$ cat config.mk
export PLATFORM = ihp-sg13g2
export DESIGN_NAME = muldiv_unit_flat
export DESIGN_NICKNAME = d
export VERILOG_FILES = /design/src/rtl/muldiv_pkg.sv /design/src/rtl/muldiv_if.sv /design/src/rtl/muldiv_unit_div_core.sv /design/src/rtl/muldiv_unit.sv /design/src/flat_wrapper.sv
export SDC_FILE = /design/constraint.sdc
export NUM_CORES = 2
export LEC_CHECK = 0
export ABC_AREA = 1
export BUFFER_PORTS_ARGS = -buffer_cell sg13g2_buf_2
export CORE_MARGIN = 25
export CORE_UTILIZATION = 55
export DETAILED_ROUTE_END_ITERATION = 16
export GPL_TIMING_DRIVEN = 0
export PLACE_DENSITY = 0.73
export SLEW_MARGIN = 40
export SYNTH_ARGS = -nofsm -noshare
export SYNTH_HDL_FRONTEND = slang
export SYNTH_SLANG_ARGS = --single-unit
$ cat constraint.sdc
create_clock -name clk -period 9.2 [get_ports clk]
set_input_delay 2.3 -clock clk [delete_from_list [all_inputs] [get_ports clk]]
set_output_delay 2.3 -clock clk [all_outputs]
set_load 0.05 [all_outputs]
$ cat src/rtl/muldiv_pkg.sv
// rtl/muldiv_pkg.sv - op/state encodings and sizing helper for the HI/LO multiply/divide unit
//
// Contents:
//   op_e      : pre-decoded 4-bit operation codes from the EX stage decoder
//   state_e   : control FSM states
//   cnt_width : width of the shared latency/iteration counter
package muldiv_pkg;

    typedef enum logic [3:0] {
        OP_NOP   = 4'd0,
        OP_MULT  = 4'd1,
        OP_MULTU = 4'd2,
        OP_DIV   = 4'd3,
        OP_DIVU  = 4'd4,
        OP_MADD  = 4'd5,
        OP_MADDU = 4'd6,
        OP_MSUB  = 4'd7,
        OP_MSUBU = 4'd8,
        OP_MTHI  = 4'd9,
        OP_MTLO  = 4'd10
    } op_e;

    typedef enum logic [2:0] {
        ST_IDLE,
        ST_MUL,
        ST_PREP,
        ST_ITER,
        ST_FIX
    } state_e;

    // One counter serves both the multiply latency and the divide iterations,
    // so it must hold the larger of the two.
    function automatic int cnt_width(input int mul_lat, input int width);
        int m;
        m = (mul_lat > width) ? mul_lat : width;
        return $clog2(m + 1);
    endfunction

endpackage

$ cat src/rtl/muldiv_if.sv
// rtl/muldiv_if.sv - EX-stage request/result bundle of the multiply/divide unit
//
// Signals:
//   op, start, a, b, req : operation request from EX (req = flush, blocks acceptance)
//   busy, done, hi, lo   : unit status and the architectural HI/LO registers
// Modports: master (EX stage / stall logic), slave (muldiv_unit)
interface muldiv_if #(
    parameter int WIDTH = 32
);
    logic [3:0]       op;
    logic             start;
    logic [WIDTH-1:0] a;
    logic [WIDTH-1:0] b;
    logic             req;
    logic             busy;
    logic             done;
    logic [WIDTH-1:0] hi;
    logic [WIDTH-1:0] lo;

    modport master (
        output op, start, a, b, req,
        input  busy, done, hi, lo
    );

    modport slave (
        input  op, start, a, b, req,
        output busy, done, hi, lo
    );
endinterface

$ cat src/rtl/muldiv_unit_div_core.sv
// rtl/muldiv_unit_div_core.sv - unsigned restoring divider datapath, one quotient bit per step
//
// Ports:
//   clk, reset    : clock, asynchronous active-high reset
//   load_i        : capture dividend/divisor magnitudes and clear the remainder
//   step_i        : perform one restoring iteration
//   dividend_i    : unsigned dividend
//   divisor_i     : unsigned divisor
//   quotient_o    : quotient shift register (valid after WIDTH steps)
//   remainder_o   : partial remainder (valid after WIDTH steps)
module div_core #(
    parameter int WIDTH = 32
) (
    input  logic             clk,
    input  logic             reset,
    input  logic             load_i,
    input  logic             step_i,
    input  logic [WIDTH-1:0] dividend_i,
    input  logic [WIDTH-1:0] divisor_i,
    output logic [WIDTH-1:0] quotient_o,
    output logic [WIDTH-1:0] remainder_o
);

    logic [WIDTH-1:0] rem_q, rem_d;
    logic [WIDTH-1:0] quo_q, quo_d;
    logic [WIDTH-1:0] dvs_q, dvs_d;
    logic [WIDTH:0]   shifted;
    logic [WIDTH-1:0] trial;

    always_comb begin
        rem_d = rem_q;
        quo_d = quo_q;
        dvs_d = dvs_q;
        // The dividend bits are consumed MSB-first out of the quotient register
        // while quotient bits fill in from the bottom.
        shifted = {rem_q, quo_q[WIDTH-1]};
        // When shifted >= divisor the true difference is below the divisor, so
        // it always fits in WIDTH bits.
        trial   = shifted[WIDTH-1:0] - dvs_q;
        if (load_i) begin
            rem_d = '0;
            quo_d = dividend_i;
            dvs_d = divisor_i;
        end else if (step_i) begin
            if (shifted >= {1'b0, dvs_q}) begin
                rem_d = trial;
                quo_d = {quo_q[WIDTH-2:0], 1'b1};
            end else begin
                rem_d = shifted[WIDTH-1:0];
                quo_d = {quo_q[WIDTH-2:0], 1'b0};
            end
        end
    end

    always_ff @(posedge clk or posedge reset) begin
        if (reset) begin
            rem_q <= '0;
            quo_q <= '0;
            dvs_q <= '0;
        end else begin
            rem_q <= rem_d;
            quo_q <= quo_d;
            dvs_q <= dvs_d;
        end
    end

    assign quotient_o  = quo_q;
    assign remainder_o = rem_q;

endmodule

$ cat src/rtl/muldiv_unit.sv
// rtl/muldiv_unit.sv - HI/LO multiply/accumulate/divide unit for the EX stage
//
// Parameters: WIDTH (operand/HI/LO width), MUL_LAT (1..15, accept-to-commit edges for multiplies)
// Ports:
//   clk   : clock
//   reset : asynchronous active-high reset
//   bus   : muldiv_if.slave (op/start/a/b/req in, busy/done/hi/lo out)
module muldiv_unit
    import muldiv_pkg::*;
#(
    parameter int WIDTH   = 32,
    parameter int MUL_LAT = 5
) (
    input logic     clk,
    input logic     reset,
    muldiv_if.slave bus
);

    localparam int            CW        = cnt_width(MUL_LAT, WIDTH);
    localparam logic [CW-1:0] MUL_LOAD  = CW'(MUL_LAT - 1);
    localparam logic [CW-1:0] ITER_LOAD = CW'(WIDTH - 1);

    state_e             state_q, state_d;
    logic [CW-1:0]      cnt_q, cnt_d;
    // Holds the finished product for multiplies, or the raw {a,b} operands
    // between accept and PREP for divides.
    logic [2*WIDTH-1:0] res_q, res_d;
    logic [WIDTH-1:0]   hi_q, hi_d;
    logic [WIDTH-1:0]   lo_q, lo_d;
    logic               done_q, done_d;
    logic               sgn_q, sgn_d;
    logic               q_neg_q, q_neg_d;
    logic               r_neg_q, r_neg_d;
    logic               bzero_q, bzero_d;

    logic               accept;
    logic               mul_signed;
    logic [2*WIDTH-1:0] ext_a, ext_b, prod, acc, mul_res;
    logic [WIDTH-1:0]   div_a, div_b, mag_a, mag_b;
    logic [WIDTH-1:0]   quo, rem;
    logic               div_load, div_step;

    assign accept = bus.start && !bus.req && (state_q == ST_IDLE);

    // Multiply datapath: extending both operands to 2*WIDTH and keeping the
    // low half of the product gives the correct signed or unsigned result.
    always_comb begin
        mul_signed = (bus.op == OP_MULT) || (bus.op == OP_MADD) || (bus.op == OP_MSUB);
        ext_a = mul_signed ? {{WIDTH{bus.a[WIDTH-1]}}, bus.a} : {{WIDTH{1'b0}}, bus.a};
        ext_b = mul_signed ? {{WIDTH{bus.b[WIDTH-1]}}, bus.b} : {{WIDTH{1'b0}}, bus.b};
        prod  = ext_a * ext_b;
        acc   = {hi_q, lo_q};
        case (bus.op)
            OP_MADD, OP_MADDU: mul_res = acc + prod;
            OP_MSUB, OP_MSUBU: mul_res = acc - prod;
            default:           mul_res = prod;
        endcase
    end

    assign div_a = res_q[2*WIDTH-1:WIDTH];
    assign div_b = res_q[WIDTH-1:0];
    assign mag_a = (sgn_q && div_a[WIDTH-1]) ? -div_a : div_a;
    assign mag_b = (sgn_q && div_b[WIDTH-1]) ? -div_b : div_b;

    div_core #(.WIDTH(WIDTH)) u_div_core (
        .clk         (clk),
        .reset       (reset),
        .load_i      (div_load),
        .step_i      (div_step),
        .dividend_i  (mag_a),
        .divisor_i   (mag_b),
        .quotient_o  (quo),
        .remainder_o (rem)
    );

    always_comb begin
        state_d  = state_q;
        cnt_d    = cnt_q;
        res_d    = res_q;
        hi_d     = hi_q;
        lo_d     = lo_q;
        done_d   = 1'b0;
        sgn_d    = sgn_q;
        q_neg_d  = q_neg_q;
        r_neg_d  = r_neg_q;
        bzero_d  = bzero_q;
        div_load = 1'b0;
        div_step = 1'b0;
        case (state_q)
            ST_IDLE: begin
                if (accept) begin
                    case (bus.op)
                        OP_MTHI: hi_d = bus.a;
                        OP_MTLO: lo_d = bus.a;
                        OP_MULT, OP_MULTU, OP_MADD, OP_MADDU, OP_MSUB, OP_MSUBU: begin
                            res_d   = mul_res;
                            cnt_d   = MUL_LOAD;
                            state_d = ST_MUL;
                        end
                        OP_DIV, OP_DIVU: begin
                            res_d   = {bus.a, bus.b};
                            sgn_d   = (bus.op == OP_DIV);
                            state_d = ST_PREP;
                        end
                        default: ;
                    endcase
                end
            end
            ST_MUL: begin
                if (cnt_q == '0) begin
                    {hi_d, lo_d} = res_q;
                    done_d       = 1'b1;
                    state_d      = ST_IDLE;
                end else begin
                    cnt_d = cnt_q - CW'(1);
                end
            end
            ST_PREP: begin
                div_load = 1'b1;
                // Quotient sign follows the operand signs; remainder follows a.
                q_neg_d  = sgn_q && (div_a[WIDTH-1] ^ div_b[WIDTH-1]);
                r_neg_d  = sgn_q && div_a[WIDTH-1];
                bzero_d  = (div_b == '0);
                cnt_d    = ITER_LOAD;
                state_d  = ST_ITER;
            end
            ST_ITER: begin
                div_step = 1'b1;
                if (cnt_q == '0) begin
                    state_d = ST_FIX;
                end else begin
                    cnt_d = cnt_q - CW'(1);
                end
            end
            ST_FIX: begin
                // Divide by zero runs the full latency but leaves HI/LO alone.
                // MIN / -1 falls out naturally: magnitude quotient 2^(W-1), positive sign.
                if (!bzero_q) begin
                    lo_d = q_neg_q ? -quo : quo;
                    hi_d = r_neg_q ? -rem : rem;
                end
                done_d  = 1'b1;
                state_d = ST_IDLE;
            end
            default: state_d = ST_IDLE;
        endcase
    end

    always_ff @(posedge clk or posedge reset) begin
        if (reset) begin
            state_q <= ST_IDLE;
            cnt_q   <= '0;
            res_q   <= '0;
            hi_q    <= '0;
            lo_q    <= '0;
            done_q  <= 1'b0;
            sgn_q   <= 1'b0;
            q_neg_q <= 1'b0;
            r_neg_q <= 1'b0;
            bzero_q <= 1'b0;
        end else begin
            state_q <= state_d;
            cnt_q   <= cnt_d;
            res_q   <= res_d;
            hi_q    <= hi_d;
            lo_q    <= lo_d;
            done_q  <= done_d;
            sgn_q   <= sgn_d;
            q_neg_q <= q_neg_d;
            r_neg_q <= r_neg_d;
            bzero_q <= bzero_d;
        end
    end

    assign bus.busy = (state_q != ST_IDLE);
    assign bus.done = done_q;
    assign bus.hi   = hi_q;
    assign bus.lo   = lo_q;

endmodule

$ cat src/flat_wrapper.sv
// flat-port wrapper written by rule: the top's interface ports become plain ports
module muldiv_unit_flat import muldiv_pkg::*;
#(
    parameter int WIDTH   = 32,
    parameter int MUL_LAT = 5
)
  (clk, reset, bus_op, bus_start, bus_a, bus_b, bus_req, bus_busy, bus_done, bus_hi, bus_lo);
  muldiv_if #(.WIDTH(WIDTH)) bus_i ();
  input logic clk;
  input logic reset;
  input wire logic [$bits(bus_i.op)-1:0] bus_op;
  input wire logic [$bits(bus_i.start)-1:0] bus_start;
  input wire logic [$bits(bus_i.a)-1:0] bus_a;
  input wire logic [$bits(bus_i.b)-1:0] bus_b;
  input wire logic [$bits(bus_i.req)-1:0] bus_req;
  output wire logic [$bits(bus_i.busy)-1:0] bus_busy;
  output wire logic [$bits(bus_i.done)-1:0] bus_done;
  output wire logic [$bits(bus_i.hi)-1:0] bus_hi;
  output wire logic [$bits(bus_i.lo)-1:0] bus_lo;
  assign bus_i.op = bus_op;
  assign bus_i.start = bus_start;
  assign bus_i.a = bus_a;
  assign bus_i.b = bus_b;
  assign bus_i.req = bus_req;
  assign bus_busy = bus_i.busy;
  assign bus_done = bus_i.done;
  assign bus_hi = bus_i.hi;
  assign bus_lo = bus_i.lo;
  muldiv_unit #(.WIDTH(WIDTH), .MUL_LAT(MUL_LAT)) u_core (.clk(clk), .reset(reset), .bus(bus_i));
endmodule
==> results by stage <==
Run status:
- The flow ran to the end, but the final reports show violations.
- The checks that failed: setup timing.

Placed design:
- Summing all placed instances gives a cell area of ~140,000 um^2.
- The worst setup timing slack at the placement stage is -3361 ps.
- In this run the tool buffered the top-level ports with 73 buffer cells.
- The detailed placement HPWL is 337,100 um.
- The routability-driven placement congestion ratio is around 0.58.
- The number of placed instances, taps included, is 13,164.

CTS:
- The CTS tree is built.
- The clock insertion delay at the later pin of the skew report is 260 ps.
- The total of hold buffers inserted after clock tree synthesis is 0.
- The library cell used as clock root buffer is sg13g2_buf_16.
- The maximum count of clock buffers along a single path is 3.
- The clock net sink count is roughly 240.
- Clock-pin slew was measured on the worst setup and hold paths at approximately 20 ps.
- The CTS H-tree depth is 3.
- TritonCTS created 39 clock buffers.

Setup path:
- For the worst flop-to-flop path, the logic depth is 75.
- The count of cell instances traversed by the critical path is 86.
- On the critical path, the stage with the largest delay is an instance of sg13g2_xor2_1.
- STA classifies the critical path endpoint as a flip-flop.
- The launching instance or port of the critical path is bus_a[15].
- In this run the worst setup path terminates at u_core.res_q[63].
- Data on the critical path arrives at its endpoint at between 10,000 and 15,000 ps.
- Data on the critical path is required at its endpoint by 9340 ps.
- The largest stage delay on the critical path is roughly 250 ps.
- The worst reg-to-reg setup slack is 3190 ps.
- The critical path is of the in -> reg type.
- The family with the most delay on the worst path is simple AND/OR/NAND/NOR gates.
- Of all nets on the critical path, the largest fanout is 8.
- The startpoint identified for the worst register-to-register timing path is u_core.bus.lo[1].
- STA classifies the critical path startpoint as an input port.
- Together, buffers and inverters on the worst path number 20.
- The destination of the worst register-to-register timing path is u_core.res_q[63].
- Among the stages of the critical path, the cell type that occurs most often is sg13g2_nand2_2.

Final layout:
- Excluding fillers, the count of instances in the completed layout stands at roughly 14,000.
- The final instance area is between 100,000 and 150,000 um^2.
- The utilization after layout is 0.6108.
- The number of fillers in the final layout is 13,703.
- In the final layout, the share of cells above drive strength 1 is 0.08237.
- Relative to the synthesized area, the layout overhead comes to 10.50%.
- The net count of the finished layout is between 10,000 and 15,000.

Timing:
- The final number of hold-violating endpoints is 0.
- The total count of max-transition violations in the final report is 0.
- Static timing analysis puts the maximum clock frequency at approximately 96 MHz.
- Setup repair after global routing could not meet its margin everywhere.
- For the pin with the worst max-slew slack, the measured transition is 459.4 ps.
- The worst setup slack after layout is -1199 ps.
- The headroom to the max-slew limit is 0.8168.
- Clock skew on the completed layout was measured at ~6.7 ps.
- The number of setup violations in the final report is 15.
- The number of max-fanout violations in the final report is 0.
- Counting I/O delays and the setup requirement, the final critical path takes around 10,000 ps.
- The final clock period utilization by the worst path is 1.130.

Global route:
- Summed over all layers, the global routing overflow is 0.
- The total routing usage reported by global routing is 0.1683.
- The first-pass GRT wire length is roughly 570,000 um.
- In this run the most used layer during global routing was Metal2.
- In the global route stage, Metal2 resource usage came out at 0.3700.
- In the global route stage, Metal4 resource usage came out at 0.03989.
- The via count of the first global-routing pass came to 77,958.
- The routing usage on Metal3 is 0.2705.
- The initial antenna violation count was 9.
- Entering global routing, the biggest net connects 9 pins.

Floorplan:
- After floorplanning, the core was sized to cover 238,500 um^2.
- around 140 I/O pins were placed.
- The total die area is a little under 300,000 um^2.
- The tap cell count is 0.
- The floorplan step set the die height to 539.6 um.
- The starting density of the core is 0.5527.
- The initialized floorplan defines approximately 130 standard-cell rows.
- The die is between 500 and 600 um wide.

Route:
- The total detailed-routing wirelength is about 400,000 um.
- For this run, design rule violations remaining after detail routing come to 0.
- The wire length per cell after detailed routing is approximately 29 um.
- The routed layout has 86,595 vias.
- The number of DRC markers after the initial detailed-route iteration is ~7,400.
- Once detail routing completed, the nets flagged for antenna violations numbered 0.
- For this run, the detailed router's first-pass iteration total came to 8.
- The number of vias per cell is 6.240.

Logic synthesis:
- For this run, the number of Yosys warnings is 1.
- Synthesis handed over a netlist of about 13,000 instances.
- For this run, the register share of the synthesized area comes to 0.08845.
- In this run, synthesis produced a sequential element count of between 200 and 250.
- The cell area after synthesis is 131,800 um^2.
- The post-synth net total is about 13,000.
- Counting distinct cell types in the post-synthesis netlist gives 38.
- The post-synthesis area per instance is slightly above 10 um^2.

Min path:
- The path class of the tightest hold or removal check is reg -> reg.

Job:
- Max-cap violations in this run came to 0.
-- cell usage in the layout (no fill, tap or decap), types with 2 or more instances in the layout --
| cell type | count |
|---|---|
| sg13g2_or2_1 | 28 |
| sg13g2_xor2_1 | 1388 |
| sg13g2_nand2b_1 | 332 |
| sg13g2_buf_16 | 83 |
| sg13g2_a21oi_1 | 1047 |
| sg13g2_buf_2 | 268 |
| sg13g2_mux2_1 | 3 |
| sg13g2_and2_1 | 325 |
| sg13g2_and3_1 | 3 |
| sg13g2_nand3b_1 | 48 |
| sg13g2_a21o_2 | 2 |
| sg13g2_dfrbpq_1 | 238 |
| sg13g2_nor3_1 | 29 |
| sg13g2_nand2_1 | 2168 |
| sg13g2_a21oi_2 | 57 |
| sg13g2_nor4_1 | 2 |
| sg13g2_o21ai_1 | 644 |
| sg13g2_nor2b_2 | 15 |
| sg13g2_buf_1 | 1334 |
| sg13g2_xnor2_1 | 1379 |
| sg13g2_buf_8 | 110 |
| sg13g2_nand2b_2 | 24 |
| sg13g2_a21o_1 | 293 |
| sg13g2_a22oi_1 | 227 |
| sg13g2_nor2_1 | 1046 |
| sg13g2_a221oi_1 | 56 |
| sg13g2_nor2_2 | 77 |
| sg13g2_nor2b_1 | 327 |
| sg13g2_nand3_1 | 413 |
| sg13g2_inv_4 | 8 |
| sg13g2_nand4_1 | 13 |
| sg13g2_dlygate4sd2_1 | 3 |
| sg13g2_nand2_2 | 336 |
| sg13g2_buf_4 | 120 |
| sg13g2_inv_1 | 1387 |
| sg13g2_inv_2 | 40 |
-- area by class of cell --
class | instances | area [um^2] | area share
Clock inverter | 1 | 7.258 | 0.00004982
Antenna cell | 1 | 5.443 | 0.00003737
Timing Repair Buffer | 1160 | 10430 | 0.07160
Multi-Input combinational cell | 10285 | 105800 | 0.7264
Sequential cell | 238 | 11660 | 0.08004
Inverter | 1434 | 7920 | 0.05437
Buffer | 717 | 7967 | 0.05469
Clock buffer | 41 | 1860 | 0.01277
-- per-layer routing --
layer	wire (um)	vias to the layer above
Metal4	53330	242
Metal1	-	41998
Metal3	172100	5199
Metal2	167600	39156
Metal5	5002	-
-- kinds of logic after synthesis --
group                  Yosys count  share of synthesized area
flip-flops                     238                    0.08845
AND/OR/NAND/NOR               5189                     0.3164
buffers and inverters         2156                     0.1156
XOR/XNOR                      2767                     0.3047
AO/OA/AOI/OAI                 2326                     0.1744
multiplexers                     3                  0.0004129
-- cell usage after synthesis --
library cell             n  area, um^2
sg13g2_nor3_2            1       16.33
sg13g2_and2_1          325        2948
sg13g2_nor4_1            2       21.77
sg13g2_a21oi_1        1083        9825
sg13g2_nand2b_1        339        3075
sg13g2_nor3_1           29       263.1
sg13g2_and3_1            3       38.10
sg13g2_mux2_1            3       54.43
sg13g2_buf_2            66       598.8
sg13g2_a22oi_1         227        2463
sg13g2_o21ai_1         644        5842
sg13g2_dfrbpq_1        238       11660
sg13g2_or2_2             1       10.89
sg13g2_inv_1          1410        7675
sg13g2_nand2_2         205        2232
sg13g2_or2_1            28       254.0
sg13g2_inv_4             5       54.43
sg13g2_or3_2             1       14.52
sg13g2_a21o_1          295        3747
sg13g2_xor2_1         1388       20150
sg13g2_buf_8            49        1156
sg13g2_nand3b_1         48       609.6
sg13g2_nor2b_1         334        3030
sg13g2_buf_16           18       816.5
sg13g2_dlygate4sd2_1     3       43.55
sg13g2_nand2_1        2299       16690
sg13g2_nor2b_2           8       101.6
sg13g2_a221oi_1         56       812.9
sg13g2_nor2_2           35       381.0
sg13g2_nor2_1         1088        7896
sg13g2_a21oi_2          21       304.8
sg13g2_nand2b_2         17       246.8
sg13g2_buf_4            69        1002
sg13g2_nand4_1          13       141.5
sg13g2_buf_1           517        3752
sg13g2_inv_2            19       137.9
sg13g2_xnor2_1        1379       20020
sg13g2_nand3_1         413        3747
-- worst min path at each step --
stage                     slack [ps]  cells after the start       startpoint              end
final                            270                      2  u_core.cnt_q[5]  u_core.cnt_q[5]
after global routing             290                      2  u_core.cnt_q[5]  u_core.cnt_q[5]
after CTS                        270                      2  u_core.cnt_q[5]  u_core.cnt_q[5]
after detailed placement         260                      2  u_core.cnt_q[5]  u_core.cnt_q[5]
after global placement           260                      2  u_core.cnt_q[5]  u_core.cnt_q[5]
after floorplan                  250                      2  u_core.cnt_q[5]  u_core.cnt_q[5]
-- worst min-delay path, cell delays in order (launching register included) --
cell	delay (ps)
sg13g2_dfrbpq_1	170
sg13g2_inv_1	30
sg13g2_a21oi_1	30
-- flip-flops by register name, indices dropped and copies added (netlist names), 3 cells and up --
register,cells
u_core.bus.hi,32
u_core.bus.lo,32
u_core.cnt_q,6
u_core.res_q,64
u_core.state_q,3
u_core.u_div_core.dvs_q,32
u_core.u_div_core.quotient_o,32
u_core.u_div_core.remainder_o,32
-- what timing repair did --
item | in CTS | in global routing
pin swaps | 226 | 278
resized for setup | 433 | 231
setup buffers | 491 | 222
endpoints found under the setup margin | 27 | 28
-- per-stage QoR --
step,hold slack (ps),setup TNS [ps]
2_1_floorplan,246.5,0
3_3_place_gp,257.0,-22030
3_5_place_dp,261.7,-53620
4_1_cts,268.8,-2417
5_1_grt,289.2,-16880
6_report,271.7,-8961
Power is left out: the tool's default activity adds up to more than one toggle a clock period on the data nets, which glitch-free logic cannot reach.
